## src/rtl/fp_pkg.sv

```systemverilog
// Shared floating-point definitions for the sequential FPU blocks.
//   fp32_t       : IEEE-754 single-precision field view
//   FP_QNAN      : canonical quiet NaN returned for invalid operations
//   EXP_MAX      : all-ones exponent (inf / NaN)
//   state_t      : control states of the sequential subtractor
//   pack_result  : encodes sign / exponent / normalised 25-bit mantissa
package fp_pkg;

  typedef struct packed {
    logic        sign;
    logic [7:0]  exp;
    logic [22:0] frac;
  } fp32_t;

  localparam logic [31:0] FP_QNAN = 32'h7FC00000;
  localparam logic [7:0]  EXP_MAX = 8'hFF;

  typedef enum logic [2:0] {
    IDLE  = 3'd0,
    ALIGN = 3'd1,
    ARITH = 3'd2,
    NORM  = 3'd3,
    DONE  = 3'd4
  } state_t;

  // Final encoding of a normalised mantissa. A zero mantissa is always +0,
  // an all-ones exponent collapses to infinity, and exp==1 without the
  // hidden bit is a denormal (encoded exponent 0).
  function automatic logic [31:0] pack_result(input logic        sign,
                                              input logic [7:0]  exp,
                                              input logic [24:0] m);
    logic [31:0] r;
    if (m == 25'd0)
      r = 32'h0;
    else if (exp == EXP_MAX)
      r = {sign, EXP_MAX, 23'h0};
    else if (exp == 8'd1 && !m[23])
      r = {sign, 8'h00, m[22:0]};
    else
      r = {sign, exp, m[22:0]};
    return r;
  endfunction

endpackage

```

## src/rtl/fp_norm_step.sv

```systemverilog
// Single-step mantissa normaliser, purely combinational.
//   m        : 25-bit working mantissa (bit 24 = carry, bit 23 = hidden bit)
//   exp      : current exponent
//   m_next   : mantissa after one step
//   exp_next : exponent after one step
//   done     : no further step is needed; m/exp are passed through unchanged
// A carry is absorbed with one right shift; otherwise one left shift per call
// until the hidden bit is set, the mantissa is zero, or exp bottoms out at 1.
module fp_norm_step (
  input  logic [24:0] m,
  input  logic [7:0]  exp,
  output logic [24:0] m_next,
  output logic [7:0]  exp_next,
  output logic        done
);

  always_comb begin
    m_next   = m;
    exp_next = exp;
    done     = 1'b0;
    if (m[24]) begin
      m_next   = m >> 1;
      exp_next = exp + 8'd1;
    end else if (!m[23] && (m != 25'd0) && (exp > 8'd1)) begin
      m_next   = m << 1;
      exp_next = exp - 8'd1;
    end else begin
      done = 1'b1;
    end
  end

endmodule

```

## src/rtl/fp_sub_seq.sv

```systemverilog
// Multi-cycle IEEE-754 single-precision subtractor: out = a - b.
// Alignment and normalisation move one bit per cycle, so there is no barrel
// shifter. Shifted-out bits are truncated.
//   clk, rst_n          : clock (rising edge), asynchronous active-low reset
//   in_valid / in_ready : operand handshake, in_ready high only in IDLE
//   a, b                : minuend / subtrahend
//   out_valid/out_ready : result handshake, out held until accepted
//   out                 : a - b
// Handshake: a transfer happens on a rising edge where valid && ready are
// both high; valid, once raised by the producer, holds with its data until
// that edge.
module fp_sub_seq
  import fp_pkg::*;
#(
  parameter int unsigned MAX_ALIGN = 26
) (
  input  logic        clk,
  input  logic        rst_n,
  input  logic        in_valid,
  output logic        in_ready,
  input  logic [31:0] a,
  input  logic [31:0] b,
  output logic        out_valid,
  input  logic        out_ready,
  output logic [31:0] out
);

  localparam int CNT_W = $clog2(MAX_ALIGN + 1);

  state_t state, state_next;

  fp32_t fa, fb;
  assign fa = a;
  assign fb = b;

  logic        a_nan, b_nan, a_inf, b_inf, special;
  logic [31:0] special_val;
  logic        accept;

  // Working registers; b is held with its sign already inverted so the
  // datapath is a pure addition of signed magnitudes.
  logic             sign_a, sign_b, sign_r;
  logic [7:0]       exp_a, exp_b;
  logic [23:0]      man_a, man_b;
  logic [24:0]      man_r;
  logic [CNT_W-1:0] shift_cnt;

  logic        exps_equal, a_smaller, cap_hit;
  logic [24:0] norm_m;
  logic [7:0]  norm_exp;
  logic        norm_done;

  assign accept     = in_valid && in_ready;
  assign exps_equal = (exp_a == exp_b);
  assign a_smaller  = (exp_a < exp_b);
  assign cap_hit    = (shift_cnt == CNT_W'(MAX_ALIGN));

  // Special operands bypass the datapath entirely.
  always_comb begin
    a_nan   = (fa.exp == EXP_MAX) && (fa.frac != 23'd0);
    b_nan   = (fb.exp == EXP_MAX) && (fb.frac != 23'd0);
    a_inf   = (fa.exp == EXP_MAX) && (fa.frac == 23'd0);
    b_inf   = (fb.exp == EXP_MAX) && (fb.frac == 23'd0);
    special = a_nan || b_nan || a_inf || b_inf;
    if (a_nan || b_nan)
      special_val = FP_QNAN;
    else if (a_inf && b_inf && (fa.sign == fb.sign))
      special_val = FP_QNAN;
    else if (a_inf)
      special_val = a;
    else
      special_val = {~b[31], b[30:0]};
  end

  fp_norm_step u_norm (
    .m        (man_r),
    .exp      (exp_a),
    .m_next   (norm_m),
    .exp_next (norm_exp),
    .done     (norm_done)
  );

  // State register
  always_ff @(posedge clk or negedge rst_n) begin
    if (!rst_n) state <= IDLE;
    else        state <= state_next;
  end

  // Next-state logic. ALIGN spends one extra cycle recognising that the
  // exponents match (or that the cap was hit), and NORM one extra cycle
  // recognising that the mantissa is normalised.
  always_comb begin
    state_next = state;
    case (state)
      IDLE:    if (accept) state_next = special ? DONE : ALIGN;
      ALIGN:   if (exps_equal || cap_hit) state_next = ARITH;
      ARITH:   state_next = NORM;
      NORM:    if (norm_done) state_next = DONE;
      DONE:    if (out_ready) state_next = IDLE;
      default: state_next = IDLE;
    endcase
  end

  // Output logic
  always_comb begin
    in_ready  = (state == IDLE);
    out_valid = (state == DONE);
  end

  // Datapath
  always_ff @(posedge clk or negedge rst_n) begin
    if (!rst_n) begin
      sign_a    <= 1'b0;
      sign_b    <= 1'b0;
      sign_r    <= 1'b0;
      exp_a     <= 8'd0;
      exp_b     <= 8'd0;
      man_a     <= 24'd0;
      man_b     <= 24'd0;
      man_r     <= 25'd0;
      shift_cnt <= '0;
      out       <= 32'h0;
    end else begin
      case (state)
        IDLE: begin
          if (accept) begin
            if (special) begin
              out <= special_val;
            end else begin
              // Denormals use exponent 1 with a clear hidden bit.
              sign_a    <= fa.sign;
              sign_b    <= ~fb.sign;
              exp_a     <= (fa.exp == 8'd0) ? 8'd1 : fa.exp;
              exp_b     <= (fb.exp == 8'd0) ? 8'd1 : fb.exp;
              man_a     <= {(fa.exp != 8'd0), fa.frac};
              man_b     <= {(fb.exp != 8'd0), fb.frac};
              shift_cnt <= '0;
            end
          end
        end
        ALIGN: begin
          if (!exps_equal) begin
            if (cap_hit) begin
              if (a_smaller) begin
                man_a <= 24'd0;
                exp_a <= exp_b;
              end else begin
                man_b <= 24'd0;
                exp_b <= exp_a;
              end
            end else begin
              if (a_smaller) begin
                man_a <= man_a >> 1;
                exp_a <= exp_a + 8'd1;
              end else begin
                man_b <= man_b >> 1;
                exp_b <= exp_b + 8'd1;
              end
              shift_cnt <= shift_cnt + CNT_W'(1);
            end
          end
        end
        ARITH: begin
          if (sign_a == sign_b) begin
            man_r  <= {1'b0, man_a} + {1'b0, man_b};
            sign_r <= sign_a;
          end else if (man_a >= man_b) begin
            man_r  <= {1'b0, man_a - man_b};
            sign_r <= sign_a;
          end else begin
            man_r  <= {1'b0, man_b - man_a};
            sign_r <= sign_b;
          end
        end
        NORM: begin
          if (norm_done) begin
            out <= pack_result(sign_r, exp_a, man_r);
          end else begin
            man_r <= norm_m;
            exp_a <= norm_exp;
          end
        end
        default: ;
      endcase
    end
  end

endmodule

```

## config.mk

```make
export PLATFORM = asap7
export DESIGN_NAME = fp_sub_seq
export DESIGN_NICKNAME = d
export VERILOG_FILES = /design/src/rtl/fp_pkg.sv /design/src/rtl/fp_norm_step.sv /design/src/rtl/fp_sub_seq.sv
export SDC_FILE = /design/constraint.sdc
export NUM_CORES = 1
export LEC_CHECK = 0
export ABC_AREA = 1
export BUFFER_PORTS_ARGS = -buffer_cell BUFx2_ASAP7_75t_R
export CAP_MARGIN = 0
export CORE_MARGIN = 1.2
export CORE_UTILIZATION = 45
export CORNER = TC
export DETAILED_ROUTE_END_ITERATION = 6
export PLACE_DENSITY = 0.7
export SYNTH_ARGS = -nofsm -noshare
export SYNTH_HDL_FRONTEND = slang
export SYNTH_SLANG_ARGS = --single-unit
```

## constraint.sdc

```tcl
# times in ps, capacitances in fF
create_clock -name clk -period 470 [get_ports clk]
set_input_delay 94 -clock clk [delete_from_list [all_inputs] [get_ports clk]]
set_output_delay 94 -clock clk [all_outputs]
set_load 1 [all_outputs]
```

==> impl_metrics.tcl, run 1 <==
set metrics [dict create \
    via_per_inst 7.628 \
    tns_ps 0 \
    grt_max_degree 65 \
    place_area_um2 238.0 \
    drv_cap 0 \
    synth_cells 1940 \
    coreArea_um2 485.4 \
    cts.htree.levels 4 \
    worstSetupPathType "reg -> reg" \
    cts_tree "done" \
    ys_seq_area_frac 0.2246 \
    ys_types 42 \
    fin_crit_sh 0.9692 \
    holdCritPathClass "in -> async" \
    slew_headroom 0.3258 \
    design_area_um2 246.2 \
    ctsResizeCount 0 \
    nNetsFinal 2232 \
    finalWirelength_um 5780 \
    cp_slowest_stage_delay_ps 78 \
    ant_nets 0 \
    worstPathArrival_ps 515 \
    yosys_warnings 1 \
    finalClockSkew_ps 15.34 \
    port_buffers 101 \
    crit_path_end_kind "flip-flop" \
    hpwl_um 4766 \
    syn_avg_cell_area_um2 0.1148 \
    numCtsBuffers 17 \
    insertedDiodeCount 0 \
    wl_per_cell_um 2.474 \
    row_count 81 \
    critPathSlowestCell "DFFASRHQNx1" \
    num_vias 17820 \
    first_iter_violations 344 \
    start_util 0.4590 \
    clk_latency_ps 90 \
    max_freq_mhz 2195 \
    syn_area_um2 222.8 \
    cp-start-kind "flip-flop" \
    grt_first_pass_wirelength_um 8851 \
    cts_root_buf "BUFx8" \
    cts_max_path_buffers 2 \
    ios 102 \
    clock-sinks 132 \
    route.detailed.drc 0 \
    whs_ps 27.91 \
    crit_chain "INVx1 > NOR2x1 > NOR2x2 > NAND2x2 > NOR2x1 > AOI21x1 > INVx2 > NAND2x1 > NAND2x2 > BUFx6f > NAND2x1 > AO21x1 > AO21x1 > AOI21x1" \
    grt_pass1_vias 15856 \
    worst_slew_pin_slew_ps 215.8 \
    final-max-slew-violation-count 0 \
    required_ps 529 \
    dieHeight_um 24.65 \
    dr.pass1.iters 4 \
    synth_seq_cells 132 \
    drive_above_1_share 0.2153 \
    status "finished clean" \
    area_growth_pct 10.50 \
    finalSetupViolations 0 \
    crit_fanout 12 \
    gp_congestion 0.6215 \
    hold_violations 0 \
    grt-ovfl-total 0 \
    fin_crit_ps 455.5 \
    die_w_um 24.65 \
    clkTransAtPathRegs_ps 13 \
    dieArea_um2 607.6 \
    gr-usage-all-layers 0.1150 \
]
worst paths after layout:
check | from | endpoint | slack [ps] | cells past startpoint
worst min register to register | sign_r$_DFFE_PN0P_ | sign_r$_DFFE_PN0P_ | 62 | 1
worst min-delay path | rst_n | exp_a[6]$_DFFE_PN0P_ | 28 | 1
worst max-delay path | man_a[4]$_DFFE_PN0P_ | man_r[8]$_DFFE_PN0P_ | 14 | 14
min in group clk | a[31] | sign_a$_DFFE_PN0P_ | 43 | 2
max in group asynchronous | rst_n | man_r[17]$_DFFE_PN0P_ | 318 | 2
worst max register to register | man_a[4]$_DFFE_PN0P_ | man_r[8]$_DFFE_PN0P_ | 14 | 14
worst max-delay path, delay by kind of cell (launching register included):
family                 cells  cell delay [ps]
buffers and inverters      3               86
AOI/OAI and AO/OA          4               85
and+or+nand+nor            7              167
DFF                        1               78
cells by family (layout without fill, tap and decap cells):
kind of cell | count (synthesis) | in the layout | synth area share
adder cells (fa/ha/maj) | 4 | 4 | 0.003337
flip-flops | 132 | 132 | 0.2246
AND/OR/NAND/NOR | 670 | 670 | 0.2794
AO/OA/AOI/OAI | 664 | 664 | 0.3396
buffers and inverters | 391 | 494 | 0.09679
other | 1 | 132 | 0.0001963
XOR/XNOR | 78 | 78 | 0.05615
synth_stat cells, drive strengths merged:
| library cell | number | area [um2] |
|---|---|---|
| INV | 292 | 12.95 |
| NOR2 | 267 | 23.82 |
| NAND2 | 214 | 19.36 |
| AOI21 | 190 | 22.16 |
| OAI21 | 151 | 17.61 |
| AO21 | 138 | 12.22 |
| DFFASRHQN | 132 | 50.04 |
| BUF | 99 | 8.617 |
| AND2 | 81 | 7.144 |
| OA21 | 61 | 6.226 |
| OAI22 | 55 | 8.019 |
| XOR2 | 54 | 8.661 |
| AO22 | 44 | 5.774 |
| AND3 | 25 | 2.187 |
| XNOR2 | 24 | 3.849 |
| OR3 | 23 | 2.012 |
| NAND3 | 14 | 2.245 |
| AND4 | 12 | 1.225 |
| NOR3 | 12 | 1.925 |
| OR4 | 11 | 1.123 |
| AO221 | 6 | 0.8748 |
| AO32 | 5 | 0.5832 |
| AOI22 | 5 | 0.7290 |
| AND5 | 4 | 0.4666 |
| AOI211 | 4 | 0.6998 |
| OR5 | 4 | 0.4666 |
| FA | 3 | 0.6124 |
| OA211 | 3 | 0.3499 |
| OR2 | 3 | 0.2624 |
| AOI221 | 2 | 0.4082 |
| MAJ | 1 | 0.1312 |
| TIEHI | 1 | 0.04374 |
through the flow:
stage / utilization / setup WS [ps] / std cells
floorplan: - / 52.94 / 2071
global placement: 0.4903 / 29.27 / 2296
detailed placement: 0.4903 / 17.96 / 2296
CTS: 0.5058 / 11.29 / 2328
global route: 0.5072 / -0.3036 / 2336
finish: 0.5072 / 14.48 / 2336
repair_timing:
| item | in CTS | in global routing |
|---|---|---|
| endpoints found under the setup margin | 0 | 12 |
| hold buffers | 0 | 0 |
| setup buffers | 0 | 8 |
registers in the layout, indices dropped and copies added, names as in the netlist:
signal / count
man_b: 24
sign_r: 1
state: 3
sign_a: 1
exp_b: 8
man_a: 24
sign_b: 1
man_r: 25
shift_cnt: 5
exp_a: 8
out: 32
cells in the final DEF (no fill, tap or decap), drive strengths merged:
master,instances
OR4,11
OAI22,55
MAJ,1
FA,3
NOR2,267
DFFASRHQN,132
TIEHI,132
AND4,12
AO21,138
AND2,81
CKINVDC,2
AOI21,190
AOI221,2
AO32,5
OR5,4
AO22,44
NAND2,214
OAI21,151
OA211,3
NOR3,12
AOI22,5
AO221,6
AND3,25
OA21,61
BUF,191
AOI211,4
XOR2,54
AND5,4
XNOR2,24
OR3,23
NAND3,14
INV,301
OR2,3
metal layers:
metal	global-route usage	up-vias	wire length (um)
M1	-	6689	-
M2	0.2548	9897	2034
M3	0.2467	1096	2994
M4	0.02504	138	577
M5	0.03099	0	174
M6	0	0	0
M7	0	-	0
area by class of cell:
class	instances	area, um2
Timing Repair Buffer	170	14.07
Tie cell	132	5.774
Fill cell	2611	239.2
Multi-Input combinational cell	1416	151.2
Sequential cell	132	50.04
Tap cell	162	4.724
Inverter	292	12.95
Clock inverter	11	1.502
Clock buffer	21	5.992
Power of run 1 is left out: the tool's default activity adds up to more than one toggle a clock period on the data nets, which glitch-free logic cannot reach.
==> run 2, diff against run 1 <==
MAX_ROUTING_LAYER = M5   (was not set)
REMOVE_ABC_BUFFERS = 1   (was not set)
==> impl_metrics.tcl, run 2 (synthesis gave the netlist of run 1 again) <==
set metrics [dict create \
    max_freq_mhz 2213 \
    drive_above_1_share 0.2120 \
    ios 102 \
    m2_length_um 2090 \
    clkTransAtPathRegs_ps 13 \
    hold_violations 0 \
    holdCritPathClass "in -> async" \
    grt_max_degree 69 \
    largest_reg_flops 32 \
    dr.pass1.iters 4 \
    dieArea_um2 607.6 \
    drv_cap 0 \
    row_count 81 \
    ant_nets 0 \
    finalClockSkew_ps 16.30 \
    cts.htree.levels 4 \
    crit-reg2reg-capture "man_r[8]$_DFFE_PN0P_" \
    die_w_um 24.65 \
    top_regs "out: 32 flops, man_r: 25 flops" \
    hold_buffers 0 \
    timing.reg2reg.setup_slack_ps 18 \
    slew_headroom 0.3122 \
    gr-usage-all-layers 0.1478 \
    cts_tree "done" \
    wl_per_cell_um 2.440 \
    crit_fanout 14 \
    area_growth_pct 10.03 \
    layout_commonest_cell "INVx1" \
    pre_cts_slack_ps 26.41 \
    dieHeight_um 24.65 \
    numCtsBuffers 17 \
    final-max-slew-violation-count 0 \
    clk_latency_ps 91 \
    gp_congestion 0.7403 \
    cp-startpoint "man_a[4]$_DFFE_PN0P_" \
    whs_ps 33.80 \
    cp-start-kind "flip-flop" \
    num_vias 17686 \
    setup_ws_ps 18.05 \
    cts_max_path_buffers 2 \
    rsz0062_at_grt "no" \
    required_ps 531 \
    fin_crit_ps 451.9 \
    clock-sinks 132 \
    insertedDiodeCount 0 \
    status "finished clean" \
    final_cell_mix "282 x INVx1, 259 x NOR2x1, 203 x NAND2x1" \
    start_util 0.4590 \
    fin_crit_sh 0.9616 \
    first_iter_violations 321 \
    grt_first_pass_wirelength_um 8726 \
    cts_root_buf "BUFx8" \
    finalSetupViolations 0 \
    worst_slew_pin_slew_ps 220.1 \
    finalWirelength_um 5678 \
    via_per_inst 7.600 \
    crit_path_end_kind "flip-flop" \
    route.m4.wl_um 527 \
    r2r_cells 13 \
    port_buffers 101 \
    worstSetupPathType "reg -> reg" \
    ctsResizeCount 0 \
    postCtsSetupBuffers 0 \
    coreArea_um2 485.4 \
    final_util 0.5050 \
    largest-register "out" \
    regToRegStartpoint "man_a[4]$_DFFE_PN0P_" \
    nNetsFinal 2223 \
    route.detailed.drc 0 \
    grt-ovfl-total 0 \
    hpwl_um 4700 \
    worstPathArrival_ps 513 \
    grt_pass1_vias 15789 \
    wl_m3_um 2922 \
]
-- run 2: changes by cell type in the layout (fill, tap and decap cells not counted) --
cell	delta
BUFx3	-6
BUFx6f	-3
INVx5	-2
INVx6	+2
BUFx2	-1
BUFx8	+1
CKINVDCx5p33	-1
INVx4	+1
-- run 2: layout make-up --
cell class	instances	area, um2
fill	2634	240.2
tie	132	5.774
tap	162	4.724
timing repair buffer	161	13.11
multi-input combinational	1416	151.2
sequential	132	50.04
clock inverter	11	1.298
inverter	292	12.95
clock buffer	21	6.094
-- run 2: worst max-delay path, stage by stage (launching register included) --
cell and delay (ps):
DFFASRHQNx1 77, INVx1 27, NOR2x1 27, NOR2x2 29
NAND2x2 26, NOR2x1 24, AOI21x1 33, NOR2x2 23
NOR2x2 41, BUFx6f 40, NAND2x1 12, AO21x1 21
AO21x1 23, AOI21x1 12
-- run 2: how the worst max path moves through the flow --
stage | to | cells after the start
after floorplan | exp_b[1]$_DFFE_PN0P_ | 10
after global placement | man_r[2]$_DFFE_PN0P_ | 13
after detailed placement | man_r[5]$_DFFE_PN0P_ | 13
after CTS | man_r[8]$_DFFE_PN0P_ | 13
after global routing | man_r[7]$_DFFE_PN0P_ | 13
final | man_r[8]$_DFFE_PN0P_ | 13
-- run 2: stage by stage --
stage          TNS [ps]  cells  area (um2)
3_5_place_dp          0   2295       237.7
6_report              0   2327       245.1
2_1_floorplan     -5136   1972       219.9
4_1_cts               0   2327       245.1
3_3_place_gp          0   2295       237.7
5_1_grt               0   2327       245.1
-- run 2: layer usage --
layer  GRT usage  vias to the layer above  share of wire
M7             -                        -              0
M3        0.2395                     1068           0.51
M4       0.02460                      108          0.093
M1             -                     6671              -
M5       0.02725                        0          0.024
M6             -                        0              0
M2        0.2587                     9839           0.37
Power of run 2 is left out for the same reason.
==> run 3, diff against run 2 <==
ABC_AREA = not set   (was 1)
PLACE_DENSITY = 0.71   (was 0.7)
==> impl_metrics.tcl, run 3 <==
set metrics [dict create \
    status "finished clean" \
    cts_root_buf "BUFx4" \
    max_freq_mhz 2139 \
    synth_seq_cells 132 \
    worstPathArrival_ps 529 \
    fin_crit_ps 467.5 \
    die_w_um 22.26 \
    dieArea_um2 495.4 \
    crit_fanout 4 \
    gr-usage-all-layers 0.1495 \
    route.detailed.drc 0 \
    row_count 72 \
    area_growth_pct 14.40 \
    ios 102 \
    synth_top_area_frac 0.2820 \
    crit_chain "BUFx3 > OA222x2 > OR3x1 > MAJx2 > AO211x2 > OA211x2 > OA21x2 > OA21x2 > OR4x1 > AO32x1 > XNOR2x1 > OAI21x1" \
    required_ps 532 \
    clock-sinks 132 \
    grt_max_degree 86 \
    ys_seq_area_frac 0.2820 \
    design_area_um2 203.0 \
    wl_per_cell_um 2.669 \
    first_iter_violations 469 \
    grt_first_pass_wirelength_um 7328 \
    dr.pass1.iters 4 \
    insertedDiodeCount 0 \
    synth_most_common_cell "DFFASRHQNx1" \
    path_common_cell "OA21x2" \
    clkTransAtPathRegs_ps 17 \
    cp-start-kind "flip-flop" \
    hpwl_um 3774 \
    drive_above_1_share 0.3946 \
    synth_ff_type "DFFASRHQNx1" \
    slew_headroom 0.3347 \
    grt_pass1_vias 13217 \
    rsz0062_at_grt "yes" \
    worstSetupPathType "reg -> reg" \
    synth_cells 1398 \
    cts.htree.levels 4 \
    ys_types 46 \
    final-max-slew-violation-count 0 \
    drv_cap 0 \
    final_cell_mix "132 x DFFASRHQNx1, 132 x TIEHIx1, 126 x INVx1" \
    hold_buffers 0 \
    syn_area_um2 177.4 \
    synth_common_cells "132 x DFFASRHQNx1, 127 x INVx1, 125 x AO21x1, 92 x NAND2x1, 83 x BUFx2" \
    nNetsFinal 1739 \
    clk_latency_ps 94 \
    worst_slew_pin_slew_ps 212.9 \
    crit_path_end_kind "flip-flop" \
    async_flop_share 1.000 \
    ant_nets 0 \
    yosysTopAreaCell "DFFASRHQNx1" \
    dieHeight_um 22.26 \
    cts_tree "done" \
    coreArea_um2 384.2 \
    hold_violations 0 \
    crit_buf_inv 1 \
    gp_congestion 0.7207 \
    place_area_um2 196.7 \
    fin_crit_sh 0.9946 \
    cts_max_path_buffers 2 \
    finalSetupViolations 0 \
    port_buffers 101 \
    numCtsBuffers 17 \
    num_vias 15191 \
    cp_slowest_stage_delay_ps 78 \
    critPathSlowestCell "DFFASRHQNx1" \
    largest_reg_flops 32 \
    cp_top_family "compound AO/OA/AOI/OAI gates" \
    start_util 0.4618 \
    top_regs "out: 32 flops, man_r: 25 flops" \
    finalClockSkew_ps 11.42 \
    grt-ovfl-total 0 \
    largest-register "out" \
    syn_avg_cell_area_um2 0.1269 \
    yosys-top-cells-area "DFFASRHQNx1 28%, AO21x1 6.2%, OA21x2 4.6%" \
    yosys_warnings 1 \
    finalWirelength_um 4869 \
    via_per_inst 8.328 \
    holdCritPathClass "in -> async" \
]
==> run 3: metal layers <==
metal	GRT usage	vias to the layer above	wire, um
M7	-	-	0
M6	-	0	0
M5	0.01988	0	87
M4	0.02920	97	671
M3	0.2322	1294	2383
M2	0.2770	8391	1727
M1	-	5409	-
==> run 3: final cells by class <==
cell class | instances | area (um2)
Fill cell | 2056 | 181.2
Multi-Input combinational cell | 1033 | 113.5
Sequential cell | 132 | 50.04
Timing Repair Buffer | 224 | 18.79
Tie cell | 132 | 5.774
Inverter | 128 | 5.642
Tap cell | 144 | 4.199
Clock buffer | 18 | 3.572
Clock inverter | 13 | 1.458
==> run 3: what timing repair did <==
item                       in CTS  in global routing
setup endpoints to repair       4                 12
gates resized for setup         2                  2
setup buffers                   2                  9
pin swaps                       1                 16
==> run 3: logic make-up (layout without fill, tap and decap cells) <==
group	after synthesis	count (layout)	synth area share
compound gates	495	495	0.3272
xor+xnor	62	62	0.05703
simple gates	429	429	0.2191
fa+ha+maj	47	47	0.03599
buf+inv	232	383	0.07847
other cells	1	132	0.0002465
flops	132	132	0.2820
==> run 3: metrics by stage <==
step           utilization  cells  TNS (ps)  hold slack [ps]  setup WS, ps
6_report            0.5283   1824         0            23.57         2.542
5_1_grt             0.5283   1824    -7.151            18.31        -3.444
4_1_cts             0.5258   1815    -2.087            20.46        -2.087
3_5_place_dp        0.5120   1782    -3.921            57.60        -3.921
3_3_place_gp        0.5120   1782         0            56.51         2.673
2_1_floorplan            -   1425     -5217            54.85        -106.9
==> run 3: worst paths after layout <==
check / startpoint / to / slack [ps] / cells past startpoint
worst min register to register: out[26]$_DFFE_PN0P_ / out[26]$_DFFE_PN0P_ / 57 / 1
max in group asynchronous: rst_n / man_a[18]$_DFFE_PN0P_ / 366 / 2
worst max register to register: man_b[0]$_DFFE_PN0P_ / man_r[21]$_DFFE_PN0P_ / 3 / 12
worst min-delay path: rst_n / exp_a[2]$_DFFE_PN0P_ / 24 / 2
min in group clk: a[31] / sign_a$_DFFE_PN0P_ / 35 / 2
worst max-delay path: man_b[0]$_DFFE_PN0P_ / man_r[21]$_DFFE_PN0P_ / 3 / 12
==> run 3: worst register-to-register path: cells and delay by family, from the launching register on <==
family | cells | stage delay [ps]
compound gates | 7 | 202
xor+xnor | 1 | 24
fa+ha+maj | 1 | 32
buf+inv | 1 | 31
flops | 1 | 78
simple gates | 2 | 71
Power of run 3 is left out for the same reason.
